--- config.mk ---
export PLATFORM = ihp-sg13g2
export DESIGN_NAME = cmsdk_ahb_sram_bridge
export DESIGN_NICKNAME = d
export VERILOG_FILES = /design/src/rtl/cmsdk_ahb_sram_bridge.sv
export SDC_FILE = /design/constraint.sdc
export NUM_CORES = 1
export LEC_CHECK = 0
export ABC_AREA = 1
export BUFFER_PORTS_ARGS = -buffer_cell sg13g2_buf_4
export CORE_AREA = 18 18 169 172
export CTS_CLUSTER_DIAMETER = 120
export CTS_CLUSTER_SIZE = 4
export DETAILED_ROUTE_END_ITERATION = 8
export DIE_AREA = 0 0 187 190
export HOLD_SLACK_MARGIN = 0.1
export PLACE_DENSITY = 0.67
export SETUP_SLACK_MARGIN = 0.1
export SLEW_MARGIN = 40
export SYNTH_ARGS = -nofsm -noshare
export SYNTH_HDL_FRONTEND = slang
export SYNTH_SLANG_ARGS = --single-unit
export TNS_END_PERCENT = 1
--- constraint.sdc ---
create_clock -name HCLK -period 2.05 [get_ports HCLK]
set_input_delay 0.205 -clock HCLK [delete_from_list [all_inputs] [get_ports HCLK]]
set_output_delay 0.205 -clock HCLK [all_outputs]
set_load 0.02 [all_outputs]
--- src/rtl/cmsdk_ahb_sram_bridge.sv ---
// AHB-Lite slave to cmsdk_fpga_sram; zero-wait reads, data-phase writes with a 1-entry write buffer.
// Latency: read data one cycle after the address phase; HREADYOUT stays 1 except in the ERROR response.
// Optional alignment checking under CMSDK_AHB_SRAM_ALIGN_ERR_EN (two-cycle ERROR, no SRAM access).
module cmsdk_ahb_sram_bridge #(
  parameter int AW = 16
) (
  input  logic          HCLK,
  input  logic          HRESET,
  input  logic          HSEL,
  input  logic          HREADY,
  input  logic [1:0]    HTRANS,
  input  logic [2:0]    HSIZE,
  input  logic          HWRITE,
  input  logic [AW-1:0] HADDR,
  input  logic [31:0]   HWDATA,
  output logic          HREADYOUT,
  output logic          HRESP,
  output logic [31:0]   HRDATA,
  output logic [AW-3:0] SRAMADDR,
  output logic [31:0]   SRAMWDATA,
  output logic [3:0]    SRAMWEN,
  output logic          SRAMCS,
  input  logic [31:0]   SRAMRDATA
);

  // Only NONSEQ/SEQ matter; bit 0 distinguishes them and carries no meaning here.
  logic unused_htrans;
  assign unused_htrans = HTRANS[0];

  logic          acc_raw;
  logic          acc;
  logic          rd_acc;
  logic          wr_acc;
  logic [3:0]    be;

  logic          wr_dph;
  logic [AW-3:0] wr_addr_q;
  logic [3:0]    wr_be_q;
  logic          rd_dph;
  logic [AW-3:0] rd_addr_q;
  logic          buf_vld;
  logic [AW-3:0] buf_addr;
  logic [3:0]    buf_be;
  logic [31:0]   buf_data;
  logic [31:0]   merged;
  logic          fwd_hit;

  // Nothing is accepted while reset is asserted, so no SRAM action can start during reset.
  assign acc_raw = HSEL & HREADY & HTRANS[1] & ~HRESET;

`ifdef CMSDK_AHB_SRAM_ALIGN_ERR_EN
  typedef enum logic [1:0] {ST_IDLE, ST_ERR1, ST_ERR2} err_state_t;

  err_state_t err_state;
  logic       unaligned;
  logic       err_acc;
  logic       hreadyout_q;
  logic       hresp_q;

  assign unaligned = ((HSIZE == 3'd1) & HADDR[0]) |
                     ((HSIZE == 3'd2) & (|HADDR[1:0])) |
                     (HSIZE > 3'd2);
  assign err_acc   = acc_raw & unaligned;
  assign acc       = acc_raw & ~unaligned;

  // Two-cycle ERROR response sequencer; an accepted transfer in ERR2 is handled like one in IDLE.
  always_ff @(posedge HCLK) begin
    if (HRESET) begin
      err_state   <= ST_IDLE;
      hreadyout_q <= 1'b1;
      hresp_q     <= 1'b0;
    end else begin
      case (err_state)
        ST_ERR1: begin
          err_state   <= ST_ERR2;
          hreadyout_q <= 1'b1;
          hresp_q     <= 1'b1;
        end
        default: begin
          if (err_acc) begin
            err_state   <= ST_ERR1;
            hreadyout_q <= 1'b0;
            hresp_q     <= 1'b1;
          end else begin
            err_state   <= ST_IDLE;
            hreadyout_q <= 1'b1;
            hresp_q     <= 1'b0;
          end
        end
      endcase
    end
  end

  assign HREADYOUT = hreadyout_q;
  assign HRESP     = hresp_q;
`else
  // Unaligned addresses simply select byte lanes; the bus never sees an error.
  assign acc       = acc_raw;
  assign HREADYOUT = 1'b1;
  assign HRESP     = 1'b0;
`endif

  assign rd_acc = acc & ~HWRITE;
  assign wr_acc = acc & HWRITE;

  // Byte lanes touched by the transfer in its address phase.
  always_comb begin
    case (HSIZE)
      3'd0:    be = 4'b0001 << HADDR[1:0];
      3'd1:    be = HADDR[1] ? 4'b1100 : 4'b0011;
      default: be = 4'b1111;
    endcase
  end

  // Pipeline valid flags and the write buffer occupancy.
  always_ff @(posedge HCLK) begin
    if (HRESET) begin
      wr_dph  <= 1'b0;
      rd_dph  <= 1'b0;
      buf_vld <= 1'b0;
    end else begin
      wr_dph <= wr_acc;
      rd_dph <= rd_acc;
      if (wr_dph && rd_acc) begin
        buf_vld <= 1'b1;
      end else if (buf_vld && !wr_dph && !rd_acc) begin
        buf_vld <= 1'b0;
      end
    end
  end

  // Address/lane/data capture; these only matter while the matching valid flag is set.
  always_ff @(posedge HCLK) begin
    if (wr_acc) begin
      wr_addr_q <= HADDR[AW-1:2];
      wr_be_q   <= be;
    end
    if (rd_acc) begin
      rd_addr_q <= HADDR[AW-1:2];
    end
    if (wr_dph && rd_acc) begin
      buf_addr <= wr_addr_q;
      buf_be   <= wr_be_q;
      buf_data <= HWDATA;
    end
  end

  // One SRAM action per cycle: read, then direct write, then buffer drain.
  always_comb begin
    SRAMCS    = 1'b0;
    SRAMWEN   = 4'b0000;
    SRAMADDR  = buf_addr;
    SRAMWDATA = buf_data;
    if (!HRESET) begin
      if (rd_acc) begin
        SRAMCS   = 1'b1;
        SRAMADDR = HADDR[AW-1:2];
      end else if (wr_dph) begin
        SRAMCS    = 1'b1;
        SRAMADDR  = wr_addr_q;
        SRAMWDATA = HWDATA;
        SRAMWEN   = wr_be_q;
      end else if (buf_vld) begin
        SRAMCS    = 1'b1;
        SRAMADDR  = buf_addr;
        SRAMWDATA = buf_data;
        SRAMWEN   = buf_be;
      end
    end
  end

  assign fwd_hit = buf_vld & (buf_addr == rd_addr_q);

  // Read data: SRAM word with lanes still sitting in the write buffer forwarded over it.
  always_comb begin
    merged = SRAMRDATA;
    for (int i = 0; i < 4; i++) begin
      if (fwd_hit && buf_be[i]) begin
        merged[8*i +: 8] = buf_data[8*i +: 8];
      end
    end
    HRDATA = rd_dph ? merged : 32'h0;
  end

  // A buffered write must drain before another write reaches its data phase alongside a read.
  buf_conflict: assert property (@(posedge HCLK) disable iff (HRESET)
                                 !(buf_vld && wr_dph && rd_acc));

endmodule

# Word-level counts from Yosys, hierarchy flattened
# Index checks and enable logic that the tools add are counted.
# classes
n_eq_ne,2
n_shift,1
n_mux,23
n_bitwise,8
n_reduce_logical,11
# ops
cell,count
$mux W32,4
$mux W14,3
$mux W8,4
$mux W4,5
$eq A14 B14 Y1,1
$pmux W4 S2,1
$logic_and A1 B1 Y1,7
$and A1 B1 Y1,6
$mux W1,6
$shl A1 B2 Y4 const A,1
$eq A3 B1 Y1 const B,1
$logic_not A3 Y1,1
$logic_not A1 Y1,2
$not A1 Y1,2
$reduce_bool A2 Y1,1
# word_totals
regBits,85
input_bits,90
word_cells,54

# Depth between registers and ports, before layout
# Gate-level depths: netlist of run 1.
# depth
word_depth,8
mapped_depth,11
mapped_depth_nobuf,10

# Least setup slack after synthesis of run 1
# OpenSTA, ideal clock, no wires.
# synth_path
path_type,input to output
from,input HRESET
to,output SRAMADDR[10]
arrival_ps,983
required_ps,1845
path_slack_ps,862
path_stages,8
cell_sequence,inv_2 -> and4_1 -> nand2_2 -> nand3_1 -> buf_4 -> buf_8 -> nor2_1 -> nor3_1
# synth_between
elab_chain_len,5
# synth_lines
item,line_no,rtl
start: declaration,8,"input logic HRESET,"
$not A1 Y1,49,assign acc_raw = HSEL & HREADY & HTRANS[1] & ~HRESET;
$and A1 B1 Y1,49,
$and A1 B1 Y1,103,assign rd_acc = acc & ~HWRITE;
$mux W14,155,if (rd_acc) begin
$mux W14 (*),154,if (!HRESET) begin
end: declaration,19,"output logic [AW-3:0] SRAMADDR,"
# Every way passes the cells marked *; elsewhere a longest branch is shown, timed or not.

# Worst setup path after layout of run 1
# layout_path
from,register wr_dph
to,output SRAMWDATA[7]
# layout_between
elab_chain_len,3
# layout_lines
item,line_no,rtl
start: declaration,36,logic wr_dph;
start signal: assignment,122,wr_dph <= wr_acc;
$mux W32,158,end else if (wr_dph) begin
$mux W32,155,
$mux W32,154,
end: declaration,20,"output logic [31:0] SRAMWDATA,"
# No other way between the ends.

==> impl_summary.md, run 1 <==
STA
The total count of max-transition violations in the final report is 0. For this run, the top clock speed supported by timing is 534 MHz. The final hold violation count is 0. The minimum period implied by the final worst setup slack is 1.87 ns.

In the finished design, the share of the clock period the worst path needs comes to 0.913. Setup repair after global routing could not meet its margin everywhere. The final worst clock skew is 0.00226 ns. The worst slew margin relative to its limit is 0.830. For the pin with the worst max-slew slack, the measured transition is 0.427 ns.

The summed negative setup slack over all endpoints is 0 ns. Setup violations remaining at the end of the flow were counted as 0. The number of max-fanout violations in the final report is 1.

Pwr
The leakage power figure is 656 nW. The overall power is 0.00465 W. For this design the ratio of total power to cell area is 335 nW/um^2. Across the VDD grid, the largest voltage drop is 0.00385 V.

Drt
For this block, the via count after detailed routing is 5007. Dividing the detail-routed via count by the number of cells gives 4.68. For this block, the routed nets add up to 21.0 mm of wire.

The post-route antenna net violation count is 0. The Metal3 routed wirelength is 10.2 mm. The first detailed-routing pass ran for 4 iterations. The first routing iteration left 169 violations. The number of remaining DRC errors is 0. After detailed routing, the wire length on Metal2 is 10.6 mm. Dividing the detail-routed wire length by the instance count gives 19.6 microns. The detailed-routed wire length on Metal4 is 202 microns.

Logic synthesis
The post-synthesis mux area share is 0. In this run, synthesis produced a sequential element count of 85. Of all cell types, the one taking the most synthesized area is sg13g2_dfrbpq_1. By area, the combinational part of the netlist is dominated by simple AND/OR/NAND/NOR gates.

The synthesized-area fraction occupied by and/or/nand/nor cells is 0.301. The compound-gate portion of the synthesized area is 0.116. By area the synthesized netlist is led by sg13g2_dfrbpq_1, sg13g2_nand2_1, sg13g2_o21ai_1, sg13g2_inv_1, sg13g2_nand2_2. The synthesized area is 9640 sq um.

The xor and xnor area share after synthesis is 0.00753. The post-synthesis cell type count is 26. The most used flip-flop cell after synthesis is sg13g2_dfrbpq_1. In the synthesized netlist, the number of instances is 750. For this run, the number of Yosys warnings is 1. The sequential cell area fraction in the yosys report is 0.432. Each instance of the synthesized netlist takes up on average 12.9 sq um. Of the post-synthesis cell area, the dominant cell type holds 0.432.

Critical path
The element type at the critical path start is a flop. The critical path's top delay family is buffers and inverters. STA classifies the critical path endpoint as an output pin. STA puts the critical path data required time at 1.85 ns. The critical path class is reg2out. The arrival time at the worst endpoint is 1.67 ns. In this design, the critical path's most frequently occurring cell is sg13g2_buf_8. Traced cell by cell, the critical path runs through nand3_1 > buf_8 > buf_8 > buf_1 > o21ai_1 > buf_4.

The largest single stage delay on the critical path is 0.41 ns. Of all nets on the critical path, the largest fanout is 8. The number of buffers and inverters on the critical path is 4. The highest-delay cell along the critical path is sg13g2_nand3_1.

Clocking
The H-tree depth is 4. The root buffer cell chosen for the clock tree is sg13g2_buf_8. TritonCTS built the clock tree.

The clock reaches the later pin of the worst-skew pair after 0.29 ns. The deepest clock path buffer count is 2. Counting the buffers created by CTS gives 17.

Clock-pin slew was measured on the worst setup and hold paths at 0.03 ns. For this design, the sink count on the clock tree is 85. Once the clock tree was built, the resizer swapped 0 gates to a different size.

Floorplanning
The die covers 35500 sq um. The initial cell density of the core is 0.423. Pin placement for this block handled 175 I/O pins. Across the placement rows, the number of tap cells is 0. The die span in x is 187 microns. The placeable core area is 22800 sq um.

The initialized floorplan defines 40 standard-cell rows. The die height is 190 microns.

Placement
The standard cell area after detailed placement is 12600 sq um. Buffers placed on the I/O ports in this run total 171. The final estimated routing congestion in global placement is 0.524. The placed wire-length estimate is 17.4 mm.

GRT
The largest net degree at the start of global routing is 17. The number of global-route vias before repair is 5298. After global routing the overflow that remains totals 0. The initial antenna violation count is 0. In the global route stage, overall resource usage came out at 0.0792.

The first global-routing pass estimated 32.5 mm of wire.

Final layout
The finished cells cover 13900 sq um. The layout has 1255 filler cells. The repair_antennas step left the layout with diodes totalling 0. The area added between synthesis and finish is 44.1%.

For this run, the post-layout net count is 1152. The fraction of layout cells with a size suffix above 1 is 0.246. The top cell types in the final layout, fill and taps aside, are sg13g2_nand2_1, sg13g2_buf_4, sg13g2_inv_1.

Run
The number of maximum-capacitance constraint violations is 0.

Run status
The final reports fail on max-fanout violations. The run finished, with violations left.

Hold path
The worst hold-check path type is in2reg.
-- layer usage --
metal	track usage	vias to the layer above	part of all wire
Metal1	-	2859	-
Metal2	0.183	2105	0.51
Metal3	0.138	43	0.48
Metal4	0	0	0.0096
Metal5	0	-	0
-- worst register-to-register path, stage delays in order (launching register included) --
cell and delay [ns]:
sg13g2_dfrbpq_1 0.26, sg13g2_nand2_2 0.20, sg13g2_buf_1 0.18, sg13g2_buf_1 0.16, sg13g2_o21ai_1 0.13
-- per-stage QoR --
step / setup WS (ns) / util / instances / hold slack (ns)
2_1_floorplan: 0.862 / - / 835 / 0.272
3_5_place_dp: 0.332 / 0.552 / 1012 / 0.285
3_3_place_gp: 0.344 / 0.552 / 1012 / 0.283
5_1_grt: 0.00277 / 0.610 / 1071 / 0.101
4_1_cts: 0.141 / 0.608 / 1069 / 0.101
6_report: 0.178 / 0.610 / 1071 / 0.111
-- state kept, by name (all words and copies together) (netlist names) --
name	flops
buf_vld	1
wr_dph	1
buf_be	4
buf_addr	14
wr_be_q	4
rd_addr_q	14
rd_dph	1
wr_addr_q	14
buf_data	32
-- layout make-up --
class	count	area [sq um]	area share
timing repair buffer	251	3390	0.244
multi-input combinational	477	4100	0.295
clock inverter	11	59.9	0.00431
clock buffer	17	749	0.0539
inverter	143	800	0.0576
sequential	85	4160	0.300
tie	87	631	0.0454
-- power breakdown --
group / internal, W / switching (W) / total [W]
clock network: 0.00118 / 0.000543 / 0.00173
logic: 0.000241 / 0.000215 / 0.000457
registers: 0.00241 / 0.0000590 / 0.00247
total: 0.00384 / 0.000817 / 0.00465
-- kinds of logic (layout without fill, tap and decap cells) --
| logic type | after synthesis | in the layout |
|---|---|---|
| AND/OR/NAND/NOR | 349 | 349 |
| buffers and inverters | 186 | 422 |
| AO/OA/AOI/OAI | 123 | 123 |
| flip-flops | 85 | 85 |
| XOR/XNOR | 5 | 5 |
| other | 2 | 87 |
-- synth_stat cells (9+ instances only) --
library cell     number
sg13g2_a21oi_1       37
sg13g2_buf_1         12
sg13g2_buf_4         15
sg13g2_dfrbpq_1      85
sg13g2_inv_1        131
sg13g2_inv_2         12
sg13g2_nand2_1      172
sg13g2_nand2_2       41
sg13g2_nand3_1       12
sg13g2_nor2_1        59
sg13g2_nor2b_1       32
sg13g2_nor3_1         9
sg13g2_o21ai_1       85
-- path summary, 6_finish.rpt --
check                                             start  cells past startpoint                 endpoint  slack (ns)
worst min-delay path                         HWDATA[19]                      3   buf_data[19]$_DFFE_PP_        0.11
worst min register to register  rd_addr_q[12]$_DFFE_PP_                      2  rd_addr_q[12]$_DFFE_PP_        0.29
worst max-delay path                  wr_dph$_SDFF_PP0_                      6             SRAMWDATA[7]        0.18
worst max register to register        wr_dph$_SDFF_PP0_                      4   buf_data[29]$_DFFE_PP_        0.98
-- repair_timing --
item / 4_1_cts / 5_1_grt
setup buffers: 0 / 1
endpoints found under the hold margin: 29 / 1
hold buffers: 29 / 1
endpoints found under the setup margin: 0 / 43
Power figures use the tool's default switching activity.
==> inputs of run 2 (changes only) <==
Settings changed: GPL_TIMING_DRIVEN set to 0.
==> run 2 against run 1 <==
The run still ends with max-fanout violations unresolved. Non-clock buffer count up 28. Cell count rose by 2.6%. Routed wire length grew 14%. Sequential share of layout area shrank 0.96 points. Clock-buffer cell count is the same. First-iteration DRC count up 14%. Critical path type unchanged. Critical endpoint is now SRAMWDATA[24].
==> impl_summary.md, run 2 (synthesis results as in run 1) <==
Floorplanning
The die span in x came to 187 microns (unchanged). The die height is 190 microns (unchanged). The cell row count is 40 (unchanged). The initial cell density of the core is 0.423 (unchanged). The total die area is 35500 sq um (unchanged). The number of top-level design ports is 175 (unchanged). The total number of tap cells is 0 (unchanged). The placeable core area was 22800 sq um (unchanged).

STA
The number of max-fanout violations in the final report came to 1 (unchanged). The final hold violation count is 0 (unchanged). Setup repair after global routing could not meet its margin everywhere. The total count of max-transition violations in the final report is 0 (unchanged). The share of the cycle needed by the critical path after routing was 0.884 (-0.0293).

The transition time at the pin with the least slew margin is 0.240 ns (-0.187 ns). The minimum period implied by the final worst setup slack is 1.81 ns (-0.0600 ns). The total setup violations reported at the end of the flow is 0 (unchanged). The final worst clock skew was 0.00473 ns (+0.00247 ns). The maximum achievable frequency is 552 MHz (+3.3%). The worst slew margin relative to its limit is 0.904 (+0.0746). The summed negative setup slack over all endpoints is 0 ns (unchanged).

Hold path
The capture endpoint of the worst hold path is buf_data[9]$_DFFE_PP_. The worst hold-check path type is in2reg. The hold path startpoint is HWDATA[9]. The instance count along the most critical hold path is 3 (unchanged).

Critical path
The count of cells along the worst register-to-register path came to 8 (+4). The critical path required time is 1.85 ns (about the same). Walking the worst path, the cells encountered are buf_1 > nand3_1 > buf_4 > buf_8 > buf_2 > buf_8 > buf_1 > o21ai_1 > buf_4. For this design, the slowest cell found on the critical path is sg13g2_dfrbpq_1.

The arrival time at the worst endpoint came to 1.61 ns (-0.06 ns). The highest fanout seen on the critical path was 8 (unchanged). The element type at the critical path start is a flop.

The number of buffers and inverters on the critical path was 7 (+3). Among cell families on the critical path, the largest total delay comes from buffers and inverters. The critical path class is reg2out. The capturing element type of the critical path is an output pin. The highest cell delay on the worst timing path is 0.17 ns (-0.24 ns). The worst register-to-register path ends at buf_data[4]$_DFFE_PP_. The launch point of the worst reg-to-reg path is wr_dph$_SDFF_PP0_. The flop-to-flop setup slack came to 0.74 ns (-0.24 ns).

Clocking
The deepest clock path buffer count is 2 (unchanged). The clock edge transition at the registers on the reported setup and hold paths was 0.03 ns (about the same). The H-tree depth was 4 (unchanged). The clock tree root driver cell is sg13g2_buf_8. The number of buffers added for setup after CTS came to 0 (unchanged).

The clock net sink count came to 85 (unchanged). The TritonCTS clock tree is done. The clock buffer count from CTS is 17 (unchanged). The later-pin clock latency in the skew report is 0.30 ns (about the same).

GRT
The number of global-route vias before repair is 5434 (+2.6%). The combined global-route utilization of all metal layers came to 0.0913 (+0.0121). The initial antenna violation count is 0 (unchanged). The largest net degree at the start of global routing came to 17 (unchanged). The overall overflow remaining after global route is 0 (unchanged).

The global-route wire length before repair is 36.6 mm (+13%).

Drt
The violation count after the first detailed-route iteration was 192 (+14%). The routed length per instance is 21.9 microns (+12%). The ratio of routed vias to standard cells is 4.77 (+2.0%). The uppermost layer routed is Metal4. The number of remaining DRC errors is 0 (unchanged). The length of the first detailed-routing pass in iterations came to 5 (+1). The Metal3 routed wirelength is 11.1 mm (+8.7%). The detailed-routed wire length on Metal4 is 200 microns (-0.99%). The final wirelength is 24.0 mm (+14%).

The via count is 5240 (+4.7%). The post-route antenna net violation count is 0 (unchanged). The routed length on Metal2 was 12.8 mm (+20%).

Final layout
The fraction of the core area covered by cells at the end of the flow was 0.630 (+0.0201). The flip-flop count of the largest register, all copies and words added is 32 (unchanged). The library cell used most frequently in the layout, excluding fill and tap cells, is sg13g2_buf_4. Leaving out fill and tap cells, the most frequent cells in the layout are sg13g2_buf_4, sg13g2_nand2_1, sg13g2_inv_1. The register bank with the most flops is buf_data. The area added between synthesis and finish is 48.9%. The fraction of layout cells with a size suffix above 1 was 0.267 (+0.0201).

The count of inserted antenna diode cells is 0 (unchanged). The final standard cell area without fillers is 14400 sq um (+3.3%). The total number of nets in the final design is 1180 (+2.4%).

Run status
The run finished, with violations left. The checks that failed: max-fanout violations.

Pwr
The leakage power figure is 629 nW (-4.1%). The overall power is 0.00467 W (+0.27%). The maximum ir drop on the vdd rail is 0.00957 V (+150%). The cell area power density was 325 nW/um^2 (-2.9%).

Placement
The final estimated routing congestion in global placement was 0.520 (-0.90%). The total of buffers placed on input and output ports is 171 (unchanged). The standard cell area after detailed placement was 13000 sq um (+3.0%). The placed wire-length estimate came to 19.5 mm (+12%).

Run
The number of maximum-capacitance constraint violations is 0 (unchanged).
run 2: layout make-up:
cell class,instances,area [sq um]
plain buffers,43,566
clock inverters,11,59.9
clock buffers,17,749
flip-flops and latches,85,4160
inverters,143,800
multi-input cells,477,4100
repair buffers,236,3280
fillers,1272,8440
tie cells,87,631
run 2: per-stage QoR:
stage,setup slack (ns),hold WS (ns),std cells
after global placement,0.581,0.284,1006
after CTS,0.171,0.101,1099
after global routing,0.0982,0.102,1099
after detailed placement,0.155,0.290,1035
after floorplan,0.862,0.272,835
final,0.238,0.111,1099
run 2: timing repair:
action / CTS / global route
hold buffers: 36 / 0
hold endpoints to repair: 37 / 0
setup endpoints to repair: 7 / 6
gates resized for setup: 1 / 1
run 2: metal layers:
| metal | GRT usage | vias up |
|---|---|---|
| Metal3 | 0.148 | 39 |
| Metal2 | 0.223 | 2279 |
| Metal1 | - | 2922 |
| Metal4 | 0.000615 | 0 |
| Metal5 | 0 | - |
run 2: worst max path at each step:
stage,startpoint,endpoint,slack (ns),depth (start not counted)
CTS,wr_dph$_SDFF_PP0_,SRAMWDATA[19],0.17,9
floorplan,HRESET,SRAMADDR[10],0.86,8
global placement,HRESET,SRAMADDR[11],0.58,10
finish,wr_dph$_SDFF_PP0_,SRAMWDATA[24],0.24,9
global route,wr_dph$_SDFF_PP0_,SRAMWDATA[25],0.1,9
detailed placement,HRESET,SRAMWDATA[19],0.16,12
run 2: tightest hold or removal path: stages:
cell            delay (ns)
sg13g2_buf_4          0.06
sg13g2_inv_1          0.04
sg13g2_o21ai_1        0.06
run 2: report_power, final:
| part | switching [W] | internal, W |
|---|---|---|
| Sequential | 0.0000562 | 0.00241 |
| Clock | 0.000544 | 0.00118 |
| Combinational | 0.000220 | 0.000250 |
